$ cat src/rtl/disp_pkg.sv
// Shared encodings for the display-bus scan monitor: FSM states, digit indices,
// anode idle level and the decoded-anode record.
package disp_pkg;

  localparam logic [0:0] ST_HUNT    = 1'b0;
  localparam logic [0:0] ST_COLLECT = 1'b1;

  localparam logic [1:0] D3 = 2'd3;
  localparam logic [1:0] D2 = 2'd2;
  localparam logic [1:0] D1 = 2'd1;
  localparam logic [1:0] D0 = 2'd0;

  localparam logic AN_IDLE = 1'b1;

  typedef struct packed {
    logic       one;
    logic       multi;
    logic [1:0] idx;
  } anode_t;

  // Number of asserted anodes, saturated at 2 since only "two or more" matters.
  function automatic logic [1:0] count_low(input logic [3:0] low);
    logic [2:0] sum;
    sum = {2'b00, low[0]} + {2'b00, low[1]} + {2'b00, low[2]} + {2'b00, low[3]};
    if (sum >= 3'd2) begin
      count_low = 2'd2;
    end else begin
      count_low = sum[1:0];
    end
  endfunction

endpackage

$ cat src/rtl/anode_decode.sv
// Combinational decode of the four active-low anodes into blank / single digit
// index / multiple-anode fault.
module anode_decode
  import disp_pkg::*;
(
  input  logic       an3,
  input  logic       an2,
  input  logic       an1,
  input  logic       an0,
  output logic [1:0] idx,
  output logic       one,
  output logic       multi
);

  logic [3:0] low_s;
  anode_t     dec_s;

  assign low_s = {an3, an2, an1, an0} ^ {4{AN_IDLE}};

  // Classify the anode pattern; idx is only meaningful when exactly one is low.
  always_comb begin
    dec_s = '0;
    case (count_low(low_s))
      2'd0: begin
        dec_s.one   = 1'b0;
        dec_s.multi = 1'b0;
      end
      2'd1: begin
        dec_s.one   = 1'b1;
        dec_s.multi = 1'b0;
      end
      default: begin
        dec_s.one   = 1'b0;
        dec_s.multi = 1'b1;
      end
    endcase
    case (low_s)
      4'b1000: dec_s.idx = D3;
      4'b0100: dec_s.idx = D2;
      4'b0010: dec_s.idx = D1;
      4'b0001: dec_s.idx = D0;
      default: dec_s.idx = D0;
    endcase
  end

  assign idx   = dec_s.idx;
  assign one   = dec_s.one;
  assign multi = dec_s.multi;

endmodule

$ cat src/rtl/display_scan_capture.sv
// Receive-side monitor of the multiplexed 4-digit display bus: settles and
// captures each digit, rebuilds the displayed word and flags scan faults.
module display_scan_capture
  import disp_pkg::*;
#(
  parameter int SETTLE  = 2,
  parameter int TIMEOUT = 64
) (
  input  logic        clk,
  input  logic        reset,
  input  logic        an3,
  input  logic        an2,
  input  logic        an1,
  input  logic        an0,
  input  logic [3:0]  char,
  output logic [15:0] digits,
  output logic        frame_valid,
  output logic        overlap_err,
  output logic        order_err,
  output logic        timeout_err
);

  localparam int            TW       = $clog2(TIMEOUT + 1);
  localparam logic [3:0]    SETTLE_C = 4'(SETTLE);
  localparam logic [TW-1:0] TMO_C    = TW'(TIMEOUT);

  logic [1:0]    idx_s;
  logic          one_s;
  logic          multi_s;

  logic [3:0]    low_cnt_r;
  logic [3:0]    low_cnt_nxt_s;
  logic [1:0]    prev_idx_r;
  logic          armed_r;
  logic          armed_nxt_s;
  logic          capture_s;

  logic [0:0]    state_r;
  logic [0:0]    state_nxt_s;
  logic [1:0]    expect_r;
  logic [1:0]    expect_nxt_s;
  logic [TW-1:0] tmo_r;
  logic [TW-1:0] tmo_nxt_s;
  logic [TW-1:0] tmo_inc_s;

  logic [3:0]    slot3_r;
  logic [3:0]    slot2_r;
  logic [3:0]    slot1_r;
  logic [3:0]    slot3_nxt_s;
  logic [3:0]    slot2_nxt_s;
  logic [3:0]    slot1_nxt_s;

  logic [15:0]   digits_r;
  logic [15:0]   digits_nxt_s;
  logic          valid_r;
  logic          valid_nxt_s;
  logic          overlap_r;
  logic          overlap_nxt_s;
  logic          order_r;
  logic          order_nxt_s;
  logic          timeout_r;
  logic          timeout_nxt_s;

  anode_decode u_decode (
    .an3   (an3),
    .an2   (an2),
    .an1   (an1),
    .an0   (an0),
    .idx   (idx_s),
    .one   (one_s),
    .multi (multi_s)
  );

  // Settle counter: consecutive cycles of the same single anode, saturating at SETTLE.
  always_comb begin
    low_cnt_nxt_s = 4'd0;
    if (one_s) begin
      if ((low_cnt_r != 4'd0) && (idx_s == prev_idx_r)) begin
        if (low_cnt_r >= SETTLE_C) begin
          low_cnt_nxt_s = SETTLE_C;
        end else begin
          low_cnt_nxt_s = low_cnt_r + 4'd1;
        end
      end else begin
        low_cnt_nxt_s = 4'd1;
      end
    end else begin
      low_cnt_nxt_s = 4'd0;
    end
  end

  // A held anode disarms after its capture and re-arms only on a blank cycle.
  always_comb begin
    capture_s   = one_s && armed_r && (low_cnt_nxt_s == SETTLE_C);
    armed_nxt_s = armed_r;
    if (multi_s) begin
      armed_nxt_s = 1'b0;
    end else if (!one_s) begin
      armed_nxt_s = 1'b1;
    end else if (capture_s) begin
      armed_nxt_s = 1'b0;
    end else begin
      armed_nxt_s = armed_r;
    end
  end

  // Saturating stall counter increment.
  always_comb begin
    if (tmo_r == {TW{1'b1}}) begin
      tmo_inc_s = tmo_r;
    end else begin
      tmo_inc_s = tmo_r + {{(TW-1){1'b0}}, 1'b1};
    end
  end

  // Frame FSM; priority is overlap, then capture, then stall timeout.
  always_comb begin
    state_nxt_s   = state_r;
    expect_nxt_s  = expect_r;
    tmo_nxt_s     = tmo_r;
    slot3_nxt_s   = slot3_r;
    slot2_nxt_s   = slot2_r;
    slot1_nxt_s   = slot1_r;
    digits_nxt_s  = digits_r;
    valid_nxt_s   = 1'b0;
    overlap_nxt_s = 1'b0;
    order_nxt_s   = 1'b0;
    timeout_nxt_s = 1'b0;
    if (multi_s) begin
      overlap_nxt_s = 1'b1;
      state_nxt_s   = ST_HUNT;
      tmo_nxt_s     = '0;
    end else if (capture_s) begin
      tmo_nxt_s = '0;
      if (state_r == ST_HUNT) begin
        if (idx_s == D3) begin
          slot3_nxt_s  = char;
          state_nxt_s  = ST_COLLECT;
          expect_nxt_s = D2;
        end else begin
          state_nxt_s = ST_HUNT;
        end
      end else if (idx_s == expect_r) begin
        case (expect_r)
          D2: begin
            slot2_nxt_s  = char;
            expect_nxt_s = D1;
          end
          D1: begin
            slot1_nxt_s  = char;
            expect_nxt_s = D0;
          end
          D0: begin
            digits_nxt_s = {slot3_r, slot2_r, slot1_r, char};
            valid_nxt_s  = 1'b1;
            state_nxt_s  = ST_HUNT;
            expect_nxt_s = D3;
          end
          default: begin
            state_nxt_s  = ST_HUNT;
            expect_nxt_s = D3;
          end
        endcase
      end else begin
        order_nxt_s = 1'b1;
        if (idx_s == D3) begin
          slot3_nxt_s  = char;
          state_nxt_s  = ST_COLLECT;
          expect_nxt_s = D2;
        end else begin
          state_nxt_s = ST_HUNT;
        end
      end
    end else if (state_r == ST_COLLECT) begin
      if (tmo_inc_s == TMO_C) begin
        timeout_nxt_s = 1'b1;
        state_nxt_s   = ST_HUNT;
        tmo_nxt_s     = '0;
      end else begin
        tmo_nxt_s = tmo_inc_s;
      end
    end else begin
      tmo_nxt_s = '0;
    end
  end

  // State, counter, slot and output registers.
  always_ff @(posedge clk) begin
    if (reset) begin
      low_cnt_r  <= 4'd0;
      prev_idx_r <= D0;
      armed_r    <= 1'b1;
      state_r    <= ST_HUNT;
      expect_r   <= D3;
      tmo_r      <= '0;
      slot3_r    <= 4'd0;
      slot2_r    <= 4'd0;
      slot1_r    <= 4'd0;
      digits_r   <= 16'h0000;
      valid_r    <= 1'b0;
      overlap_r  <= 1'b0;
      order_r    <= 1'b0;
      timeout_r  <= 1'b0;
    end else begin
      low_cnt_r  <= low_cnt_nxt_s;
      prev_idx_r <= idx_s;
      armed_r    <= armed_nxt_s;
      state_r    <= state_nxt_s;
      expect_r   <= expect_nxt_s;
      tmo_r      <= tmo_nxt_s;
      slot3_r    <= slot3_nxt_s;
      slot2_r    <= slot2_nxt_s;
      slot1_r    <= slot1_nxt_s;
      digits_r   <= digits_nxt_s;
      valid_r    <= valid_nxt_s;
      overlap_r  <= overlap_nxt_s;
      order_r    <= order_nxt_s;
      timeout_r  <= timeout_nxt_s;
    end
  end

  assign digits      = digits_r;
  assign frame_valid = valid_r;
  assign overlap_err = overlap_r;
  assign order_err   = order_r;
  assign timeout_err = timeout_r;

endmodule

$ cat config.mk
export PLATFORM = asap7
export DESIGN_NAME = display_scan_capture
export DESIGN_NICKNAME = d
export VERILOG_FILES = /design/src/rtl/disp_pkg.sv /design/src/rtl/anode_decode.sv /design/src/rtl/display_scan_capture.sv
export SDC_FILE = /design/constraint.sdc
export NUM_CORES = 1
export LEC_CHECK = 0
export BUFFER_PORTS_ARGS = -buffer_cell BUFx2_ASAP7_75t_R
export CELL_PAD_IN_SITES_DETAIL_PLACEMENT = 1
export CELL_PAD_IN_SITES_GLOBAL_PLACEMENT = 1
export CORE_MARGIN = 2.5
export CORE_UTILIZATION = 40
export CORNER = BC
export DETAILED_ROUTE_END_ITERATION = 8
export PLACE_DENSITY = 0.76
export SLEW_MARGIN = 25
export SYNTH_ARGS = -nofsm -noshare
export SYNTH_HDL_FRONTEND = slang
export SYNTH_SLANG_ARGS = --single-unit
$ cat constraint.sdc
# times in ps, capacitances in fF
create_clock -name clk -period 270 [get_ports clk]
set_input_delay 27 -clock clk [delete_from_list [all_inputs] [get_ports clk]]
set_output_delay 27 -clock clk [all_outputs]
set_load 10 [all_outputs]
# Yosys cells after proc, flatten, opt, wreduce, memory -nomap -nowiden
# Index checks and enable logic that the tools add are counted.
dict set report word_totals {
  reg_bits 49
  latchBits 0
  ramBits 0
  mem_bits_ro 0
  inputBits 10
  n_memories 0
}
dict set report op_classes {
  addsub 5
  n_mul 0
  n_div 0
  n_lt_le_gt_ge 2
  n_eq_ne 14
  shift 0
  mux 28
  n_bitwise 5
  n_reduce_logical 17
}
# cell n
set ops {}
lappend ops {{4-bit 2-to-1 mux} 6}
lappend ops {{5-bit AND reduction} 3}
lappend ops {{7-bit equality test, second input constant} 2}
lappend ops {{1-bit 2-to-1 mux} 14}
lappend ops {{5-bit OR reduction} 2}
lappend ops {{4-bit by 2-bit equality test with 1-bit output, second input constant} 2}
lappend ops {{2-bit 2-to-1 mux} 4}
lappend ops {{2-bit one-hot mux with 2 select lines} 2}
lappend ops {{4-bit OR reduction} 2}
lappend ops {{7-bit by 1-bit adder with 7-bit output, second input constant} 1}
lappend ops {{7-bit 2-to-1 mux} 1}
lappend ops {{3-bit by 1-bit adder with 3-bit output} 2}
lappend ops {{2-bit one-hot mux with 3 select lines} 1}
lappend ops {{4-bit by 1-bit adder with 4-bit output, second input constant} 1}
lappend ops {{2-bit by 1-bit equality test with 1-bit output, second input constant} 2}
lappend ops {{2-bit equality test} 2}
lappend ops {{2-bit equality test, second input constant} 2}
lappend ops {{4-bit by 3-bit equality test with 1-bit output, second input constant} 1}
lappend ops {{4-bit equality test, second input constant} 1}
lappend ops {{4-bit by 2-bit greater-or-equal comparator with 1-bit output, second input constant} 1}
lappend ops {{2-bit logical NOT} 2}
lappend ops {{1-bit NOT} 4}
lappend ops {{4-bit NOT} 1}
lappend ops {{4-bit nonzero test} 1}
lappend ops {{8 further kinds} 11}

# Depth between registers and ports, before layout
# Gate-level depths: netlist of the first run.
dict set report logic_depth {
  ltp_word 14
  depth_mapped 8
  depth_no_buf 6
}

# By module
# From an unflattened synthesis of the first run, not the netlist that was laid out.
dict set report hier_totals {
  hier_cells 231
  hier_area_um2 32.892
}
# module n_inst cells_each area_per_inst_um2 seq_area_each_um2
set by_module_without_submodules {}
lappend by_module_without_submodules {display_scan_capture 1 219 31.653 13.705}
lappend by_module_without_submodules {anode_decode 1 12 1.239 0.000}

# Worst setup path after synthesis of the first run
# Ideal clock, no wire load.
dict set report synth_path {
  path_kind {input port to flip-flop}
  startpoint {input an2}
  endpoint {register digits_r[1], in the netlist digits[1]}
  setup_time_ps 15.2
  arrival_time_ps 203.1
  path_slack_ps 51.7
  path_stages 8
  n_path_buf 2
  path_cell_list {BUFx3 -> AND2x2 -> AND2x2 -> OR5x1 -> OR4x2 -> BUFx6f -> NAND2x1 -> OA211x2}
}
dict set report synth_via {
  elab_chain_len 11
  word_cells_on_any_way 22
  classes_between {2 x add/sub; 1 x order compare; 7 x eq/ne; 5 x mux; 2 x bitwise; 5 x reduce/logical}
}
# item line
set synth_lines {}
lappend synth_lines {{start: declaration} display_scan_capture.sv:12} ;# input logic an2,
lappend synth_lines {{4-bit NOT (no line) (*)} n/a}
lappend synth_lines {{3-bit by 1-bit adder with 3-bit output (2 in series)} disp_pkg.sv:24} ;# sum = {2'b00, low[0]} + {2'b00, low[1]} + {2'b00, low[2]} + {2'b00, low[3]};
lappend synth_lines {{3-bit by 2-bit greater-or-equal comparator with 1-bit output} disp_pkg.sv:25} ;# if (sum >= 3'd2) begin
lappend synth_lines {{2-bit 2-to-1 mux} disp_pkg.sv:25}
lappend synth_lines {{2-bit by 1-bit equality test with 1-bit output / 2-bit logical NOT (equally long branches)} anode_decode.sv:23} ;# case (count_low(low_s))
lappend synth_lines {{2-bit one-hot mux with 2 select lines} anode_decode.sv:23}
lappend synth_lines {{4-bit 2-to-1 mux} display_scan_capture.sv:77} ;# if (one_s) begin
lappend synth_lines {{4-bit by 2-bit equality test with 1-bit output} display_scan_capture.sv:94} ;# capture_s = one_s && armed_r && (low_cnt_nxt_s == SETTLE_C);
lappend synth_lines {{1-bit logical AND} display_scan_capture.sv:94}
lappend synth_lines {{5-bit AND reduction (no line) (*)} n/a}
lappend synth_lines {{end signal: assignment} display_scan_capture.sv:214} ;# digits_r <= digits_nxt_s;
lappend synth_lines {{end: declaration} display_scan_capture.sv:53} ;# logic [15:0] digits_r;
# Mark *: on every way between the ends. The rest lies on a longest branch, timed or not.
# A chain may end at the register's enable or synchronous reset.

# Worst setup path after layout of the first run
dict set report layout_path {
  startpoint {register expect_r[1]}
  endpoint {register digits_r[9], in the netlist digits[9]}
}
dict set report layout_via {
  elab_chain_len 2
  word_cells_on_any_way 3
  classes_between {1 x eq/ne; 2 x reduce/logical}
}
# item line
set layout_lines {}
lappend layout_lines {{start: declaration} display_scan_capture.sv:40} ;# logic [1:0] expect_r;
lappend layout_lines {{start signal: assignment} display_scan_capture.sv:209} ;# expect_r <= expect_nxt_s;
lappend layout_lines {{2-bit equality test / 2-bit logical NOT (equally long branches)} {display_scan_capture.sv:143, display_scan_capture.sv:144}}
lappend layout_lines {{5-bit AND reduction (no line) (*)} n/a}
# Marked as above.

==> results of run 1 <==
kinds of logic after synthesis:
group	Yosys count	share of synthesized area, %
DFF	47	41.8
buffers and inverters	61	10.3
adders and majority gates	1	0.400
xor gates and xnor gates	4	1.96
and+or+nand+nor	82	24.1
AOI/OAI and AO/OA	57	21.4
worst max-delay path: cells and delay by family, from the launching register on:
family / cells / cell delay [ps]
buf+inv: 2 / 42
simple gates: 3 / 80
compound gates: 1 / 20
flops: 1 / 57
layout make-up:
| class | instances | area (sq um) |
|---|---|---|
| fill | 514 | 40.7 |
| inverter | 48 | 2.10 |
| clock buffer | 6 | 0.598 |
| timing repair buffer | 34 | 2.60 |
| sequential | 47 | 13.7 |
| multi-input combinational | 144 | 15.7 |
| tap | 64 | 1.87 |
| clock inverter | 2 | 0.175 |
stage by stage:
| stage | hold WS, ps | utilization (%) | power (mW) | instances |
|---|---|---|---|---|
| 6_report | 6.09 | 47.5 | 0.444 | 345 |
| 5_1_grt | 3.50 | 47.5 | 0.457 | 345 |
| 2_1_floorplan | 35.4 | - | 0.304 | 252 |
| 3_5_place_dp | 37.4 | 46.4 | 0.309 | 336 |
| 4_1_cts | 0.187 | 47.4 | 0.448 | 344 |
| 3_3_place_gp | 36.9 | 46.4 | 0.308 | 336 |
cells in the mapped netlist:
cell type	instances
AND5x1	1
MAJx2	1
AND3x1	15
AO33x2	1
OR4x2	1
AO21x1	12
BUFx3	2
AND4x1	10
AOI211x1	4
DFFHQNx1	47
OAI21x1	3
AND2x4	1
NOR3x1	2
OA33x2	1
OR3x1	6
OR5x1	1
AND3x2	1
NOR2x1	2
AO31x2	1
OR2x2	1
OA21x2	2
OA211x2	25
NAND2x1	24
OA31x2	2
INVx1	48
BUFx6f	4
AND2x2	13
AO221x1	4
BUFx2	7
NAND3x1	4
AOI22x1	1
AOI21x1	1
XOR2x2	4
routing by layer:
metal | share of wire, % | GRT usage (%) | up-vias
M7 | 0 | 0 | -
M6 | 0 | 0 | 0
M5 | 3.5 | 1.57 | 0
M4 | 7.2 | 1.52 | 17
M3 | 44 | 6.99 | 70
M2 | 45 | 8.23 | 1106
M1 | - | - | 911
timing repair:
action / CTS / global route
hold endpoints to repair: 0 / 1
endpoints found under the setup margin: 0 / 0
hold buffers: 0 / 1
sequential cells by signal, indices dropped and copies added (netlist names):
| name | count |
|---|---|
| armed_r | 1 |
| digits | 16 |
| expect_r | 2 |
| frame_valid | 1 |
| low_cnt_r | 2 |
| order_err | 1 |
| overlap_err | 1 |
| prev_idx_r | 2 |
| slot1_r | 4 |
| slot2_r | 4 |
| slot3_r | 4 |
| state_r | 1 |
| timeout_err | 1 |
| tmo_r | 7 |
worst min-delay path by stage:
stage,start,end,slack [ps],cells after the start
2_1_floorplan,tmo_r[6]$_SDFF_PP0_,timeout_err$_SDFF_PP0_,35,1
3_3_place_gp,tmo_r[6]$_SDFF_PP0_,timeout_err$_SDFF_PP0_,37,1
3_5_place_dp,tmo_r[6]$_SDFF_PP0_,timeout_err$_SDFF_PP0_,37,1
4_1_cts,reset,slot2_r[2]$_SDFFE_PP0P_,0.2,2
5_1_grt,char[2],slot3_r[2]$_SDFFE_PP0P_,4,2
6_report,char[2],digits[2]$_SDFFE_PP0P_,6,2
report_power, final:
part           leakage [nW]  switching [mW]  internal [mW]
clock network         0.576          0.0895         0.0562
registers              7.64        0.000761          0.263
logic                  15.1          0.0210         0.0137
total                  23.3           0.111          0.333
==> results.cfg, run 1 <==
[sta]
finalHoldViolations = 0
postLayoutSetupSlackWorst_ps = 52.6
timing.final.crit_share_pct = 80.5
fin_skew_ps = 3.89
report.final.setup_viol = 0
unrepaired_setup_endpoints_after_global_routing = no
timing.max_slew.rel_slack_pct = 60.4
worstMarginPinSlew_ps = 127
clock.fmax_mhz = 4600
finalMaxSlewViolations = 0
fin_setup_tns_ps = 0
finalCriticalPeriod_ps = 217

[floorplanning]
die_width_microns = 14.1
std_cell_rows = 32
die-height_microns = 14.1
die_footprint_sq_um = 198
initial_core_util_pct = 42.3
core_area_sq_um = 77.4
ioPinCount = 30

[yosys]
post-synth-top-area-cell = DFFHQNx1
synth_largest_type_area_fraction_pct = 41.8
synthesis.yosys.warnings = 1
post_synth_num_cell_types = 33
yosys_register_bits = 47
ys_top_cells_by_area = DFFHQNx1 42%, OA211x2 8.9%, INVx1 6.4%
syn_avg_cell_area_sq_um = 0.130
mappedNetlistNets = 262
ys_seq_area_share_pct = 41.8
synth_cells = 252
syn_area_sq_um = 32.8

[placement]
detailedPlacementHpwl_microns = 459
gp_congestion = 0.520
dp_slack_ps = 30.1
port_buffers = 29
placed_cell_area_sq_um = 35.9

[clock_tree]
clk_latency_ps = 42
htree_num_levels = 2
cts_setup_buffers = 0
root_buffer = BUFx2
cts_resized = 0
path_clk_slew_ps = 34
cts_made_buffers = 5
number_of_buffers_on_the_longest_clock_path = 2
tritoncts = done
clock_sinks = 47

[route]
wl_m2_microns = 265
sum_of_m3_wire_segment_lengths_after_detailed_routing_microns = 264
per_cell_routed_wire_length_microns = 1.72
drt_iter0_markers = 60
vias = 2104
route.detailed.drc = 0
antenna_left = 0
vias_per_cell = 6.10
firstDrtPassIters = 4
finalWirelength_microns = 595
m4WireLength_microns = 43

[worst_setup_path]
required_time_at_the_endpoint_of_the_critical_path_ps = 303
r2r_cells = 6
worstReg2RegStart = expect_r[1]$_SDFFE_PP1P_
worst-r2r-setup-slack_ps = 53
crit_path_cell_trace = INVx1 -> OR5x1 -> OR4x2 -> BUFx6f -> NAND2x1 -> OA211x2
signal_arrival_time_at_the_worst_endpoint_ps = 250
crit_path_start = expect_r[1]$_SDFFE_PP1P_
critical_path.endpoint_type = flop
cp_slowest_cell = DFFHQNx1
crit_path_max_fanout = 25
endpoint = digits[9]$_SDFFE_PP0P_
start_to_end_type_of_the_worst_setup_path = reg -> reg
cp-start-kind = flop
timing.critical_path.slowest_cell_delay_ps = 57
worstReg2RegEnd = digits[9]$_SDFFE_PP0P_

[grt]
grt-ovfl-total = 0
grt_first_pass_wirelength_microns = 974
pin_count_of_the_biggest_net_entering_global_routing = 31
overall_routing_resource_usage_pct = 3.75
grt_pass1_vias = 2125

[layout]
commonest_non_fill_non_tap_cells_in_the_layout = 48 x INVx1, 47 x DFFHQNx1, 35 x BUFx2, 25 x OA211x2, 24 x NAND2x1
most_common_cell_after_layout_fill_and_taps_aside = INVx1
antenna_cells = 0
proportion_of_layout_cells_with_a_drive_suffix_above_1_pct = 34.2
summed_area_of_non_filler_cells_in_the_final_layout_sq_um = 36.8
nNetsFinal = 290
area_delta_synth_final_pct = 12.1

[job]
max-cap-violations = 0

[hold_path]
worst_hold_path_type = in -> reg

[power_and_ir_drop]
power_density_mw_per_mm2 = 12100
vdd_ir_drop_max_uv = 2520
cellLeakagePower_nw = 23.3

[status]
outcome = completed
Note: power is estimated with default switching activity, not from simulation.
==> inputs of run 2 (changes only) <==
--- a/config.mk
+++ b/config.mk
@@ -5,6 +5,7 @@
 export SDC_FILE = /design/constraint.sdc
 export NUM_CORES = 1
 export LEC_CHECK = 0
+export ABC_AREA = 1
 export BUFFER_PORTS_ARGS = -buffer_cell BUFx2_ASAP7_75t_R
 export CELL_PAD_IN_SITES_DETAIL_PLACEMENT = 1
 export CELL_PAD_IN_SITES_GLOBAL_PLACEMENT = 1
@@ -12,7 +13,7 @@
 export CORE_UTILIZATION = 40
 export CORNER = BC
 export DETAILED_ROUTE_END_ITERATION = 8
-export PLACE_DENSITY = 0.76
+export PLACE_DENSITY = 0.75
 export SLEW_MARGIN = 25
 export SYNTH_ARGS = -nofsm -noshare
 export SYNTH_HDL_FRONTEND = slang
==> constraint.sdc (replaced) <==
# times in ps, capacitances in fF
create_clock -name clk -period 200 [get_ports clk]
set_input_delay 20 -clock clk [delete_from_list [all_inputs] [get_ports clk]]
set_output_delay 20 -clock clk [all_outputs]
set_load 10 [all_outputs]
==> results.cfg, run 2 <==
[yosys]
mappedNetlistNets = 307
yosys.cell_count.top_type = INVx1
synth_largest_type_area_fraction_pct = 35.2
post_synth_num_cell_types = 29
synthArstFlopShare_pct = 0
ys_seq_area_share_pct = 35.2
synthesis.yosys.warnings = 1
synth-main-ff-cell = DFFHQNx1
yosys_register_bits = 47
ys_top_cells_by_area = DFFHQNx1 35%, OAI21x1 11%, NAND3x1 9.9%
post-synth-top-area-cell = DFFHQNx1
syn_area_sq_um = 38.9
synth_cells = 297
syn_avg_cell_area_sq_um = 0.131
synth_common_cells = 57 x INVx1, 47 x DFFHQNx1, 38 x OAI21x1, 28 x AOI21x1, 25 x NOR2x1

[power_and_ir_drop]
vdd_ir_drop_max_uv = 2880
p_total_mw = 0.581
cellLeakagePower_nw = 29.9
power_density_mw_per_mm2 = 12700

[worst_setup_path]
worstReg2RegStart = expect_r[1]$_SDFFE_PP1P_
timing.critical_path.slowest_cell_delay_ps = 46
required_time_at_the_endpoint_of_the_critical_path_ps = 231
critical_path.endpoint_type = flop
start_to_end_type_of_the_worst_setup_path = reg -> reg
crit_path_cell_trace = BUFx3 -> OAI21x1 -> NAND2x1 -> OAI21x1 -> NOR3x1 -> NAND2x1 -> AND2x2 -> NOR2x1
crit_path_start = expect_r[1]$_SDFFE_PP1P_
crit_path_max_fanout = 8
buffer_and_inverter_count_on_the_worst_path = 1
signal_arrival_time_at_the_worst_endpoint_ps = 221
kind_of_cell_adding_the_most_delay_to_the_critical_path = simple AND/OR/NAND/NOR gates
cp-start-kind = flop
cp_slowest_cell = DFFHQNx1

[placement]
dp_slack_ps = -10.8
port_buffers = 29
detailedPlacementHpwl_microns = 584
gp_congestion = 0.520

[sta]
worstMarginPinSlew_ps = 79.9
finalMaxSlewViolations = 0
finalCriticalPeriod_ps = 190
clock.fmax_mhz = 5260
report.final.setup_viol = 0
fin_hold_ws_ps = 1.86
timing.final.crit_share_pct = 95.0
finalHoldViolations = 0
unrepaired_setup_endpoints_after_global_routing = no
postLayoutSetupSlackWorst_ps = 10.0
fin_skew_ps = 3.16
timing.max_slew.rel_slack_pct = 75.0

[layout]
max_reg_flops = 16
commonest_non_fill_non_tap_cells_in_the_layout = 57 x INVx1, 47 x DFFHQNx1, 39 x BUFx2, 38 x OAI21x1, 30 x BUFx3
proportion_of_layout_cells_with_a_drive_suffix_above_1_pct = 30.2
antenna_cells = 0
most_common_cell_after_layout_fill_and_taps_aside = INVx1
area_delta_synth_final_pct = 17.8
fill_cells = 640
nNetsFinal = 371
final_core_util_pct = 49.6

[floorplanning]
ioPinCount = 30
std_cell_rows = 35
die_width_microns = 14.9
die-height_microns = 14.9
die_footprint_sq_um = 221
core_area_sq_um = 92.4
initial_core_util_pct = 42.1

[status]
outcome = completed

[grt]
grt_pass1_vias = 2502
pin_count_of_the_biggest_net_entering_global_routing = 21
groute.layer.m4.usage_pct = 1.61
global_route.usage.m2_pct = 8.87
gr-usage-m3_pct = 7.81
grt_first_pass_wirelength_mm = 1.17
busiest_layer = M2
grt-ovfl-total = 0
overall_routing_resource_usage_pct = 3.97

[route]
antenna_left = 0
vias_per_cell = 5.86
finalWirelength_microns = 712
per_cell_routed_wire_length_microns = 1.65
route.detailed.drc = 0
drt_iter0_markers = 49
firstDrtPassIters = 2
vias = 2525

[clock_tree]
tritoncts = done
path_clk_slew_ps = 31
number_of_buffers_on_the_longest_clock_path = 2
clock_sinks = 47
cts_made_buffers = 5
root_buffer = BUFx2
htree_num_levels = 2
clk_latency_ps = 41

[job]
max-cap-violations = 0

[hold_path]
worst_hold_path_type = in -> reg
hold_path_startpoint = char[0]
## run 2: per-layer routing
metal / routed length (microns) / vias up
M1: - / 1059
M2: 308 / 1375
M3: 340 / 73
M4: 45 / 18
M5: 17 / 0
M6: 0 / 0
M7: 0 / -
## run 2: kinds of logic (layout without fill, tap and decap cells)
logic type | Yosys count | in the layout | synth area share [%]
simple gates | 102 | 102 | 30.7
compound gates | 74 | 74 | 22.1
buf+inv | 71 | 135 | 10.7
flops | 47 | 47 | 35.2
xor+xnor | 3 | 3 | 1.27
## run 2: path summary, 6_finish.rpt
path                        endpoint  slack, ps  cells past startpoint
max          slot1_r[0]$_SDFFE_PP0P_         10                      8
min          slot1_r[0]$_SDFFE_PP0P_          2                      3
max reg2reg  slot1_r[0]$_SDFFE_PP0P_         10                      8
min reg2reg      tmo_r[6]$_SDFF_PP0_         40                      1
## run 2: area by class of cell
class | instances | area [sq um] | share of cell area (%)
multi-input cells | 179 | 21.0 | 45.9
well taps | 70 | 2.04 | 4.46
clock inverters | 1 | 0.0729 | 0.159
clock buffers | 6 | 0.437 | 0.955
inverters | 59 | 2.61 | 5.70
flip-flops and latches | 47 | 13.7 | 29.9
repair buffers | 69 | 5.90 | 12.9
## run 2: where the power goes
group | total (mW) | internal (mW) | switching, mW | leakage, nW
sequential | 0.356 | 0.355 | 0.00160 | 7.64
combinational | 0.0664 | 0.0239 | 0.0425 | 22.0
clock | 0.158 | 0.0435 | 0.115 | 0.310
## run 2: through the flow
step                instances  cell area, sq um  TNS [ps]
global placement          418              44.8      -134
global route              431              45.8         0
CTS                       428              45.5         0
finish                    431              45.8         0
floorplan                 297              38.9         0
detailed placement        418              44.8      -227
## run 2: repair_timing
item | 4_1_cts | 5_1_grt
setup buffers | 0 | 2
setup endpoints to repair | 0 | 6
hold buffers | 3 | 1
hold endpoints to repair | 7 | 1
gates resized for setup | 0 | 0
## run 2: worst reg2reg max path: stages (launching register included)
cell      delay [ps]
DFFHQNx1          46
BUFx3             17
OAI21x1            8
NAND2x1           16
OAI21x1           20
NOR3x1            16
NAND2x1           24
AND2x2            26
NOR2x1             9
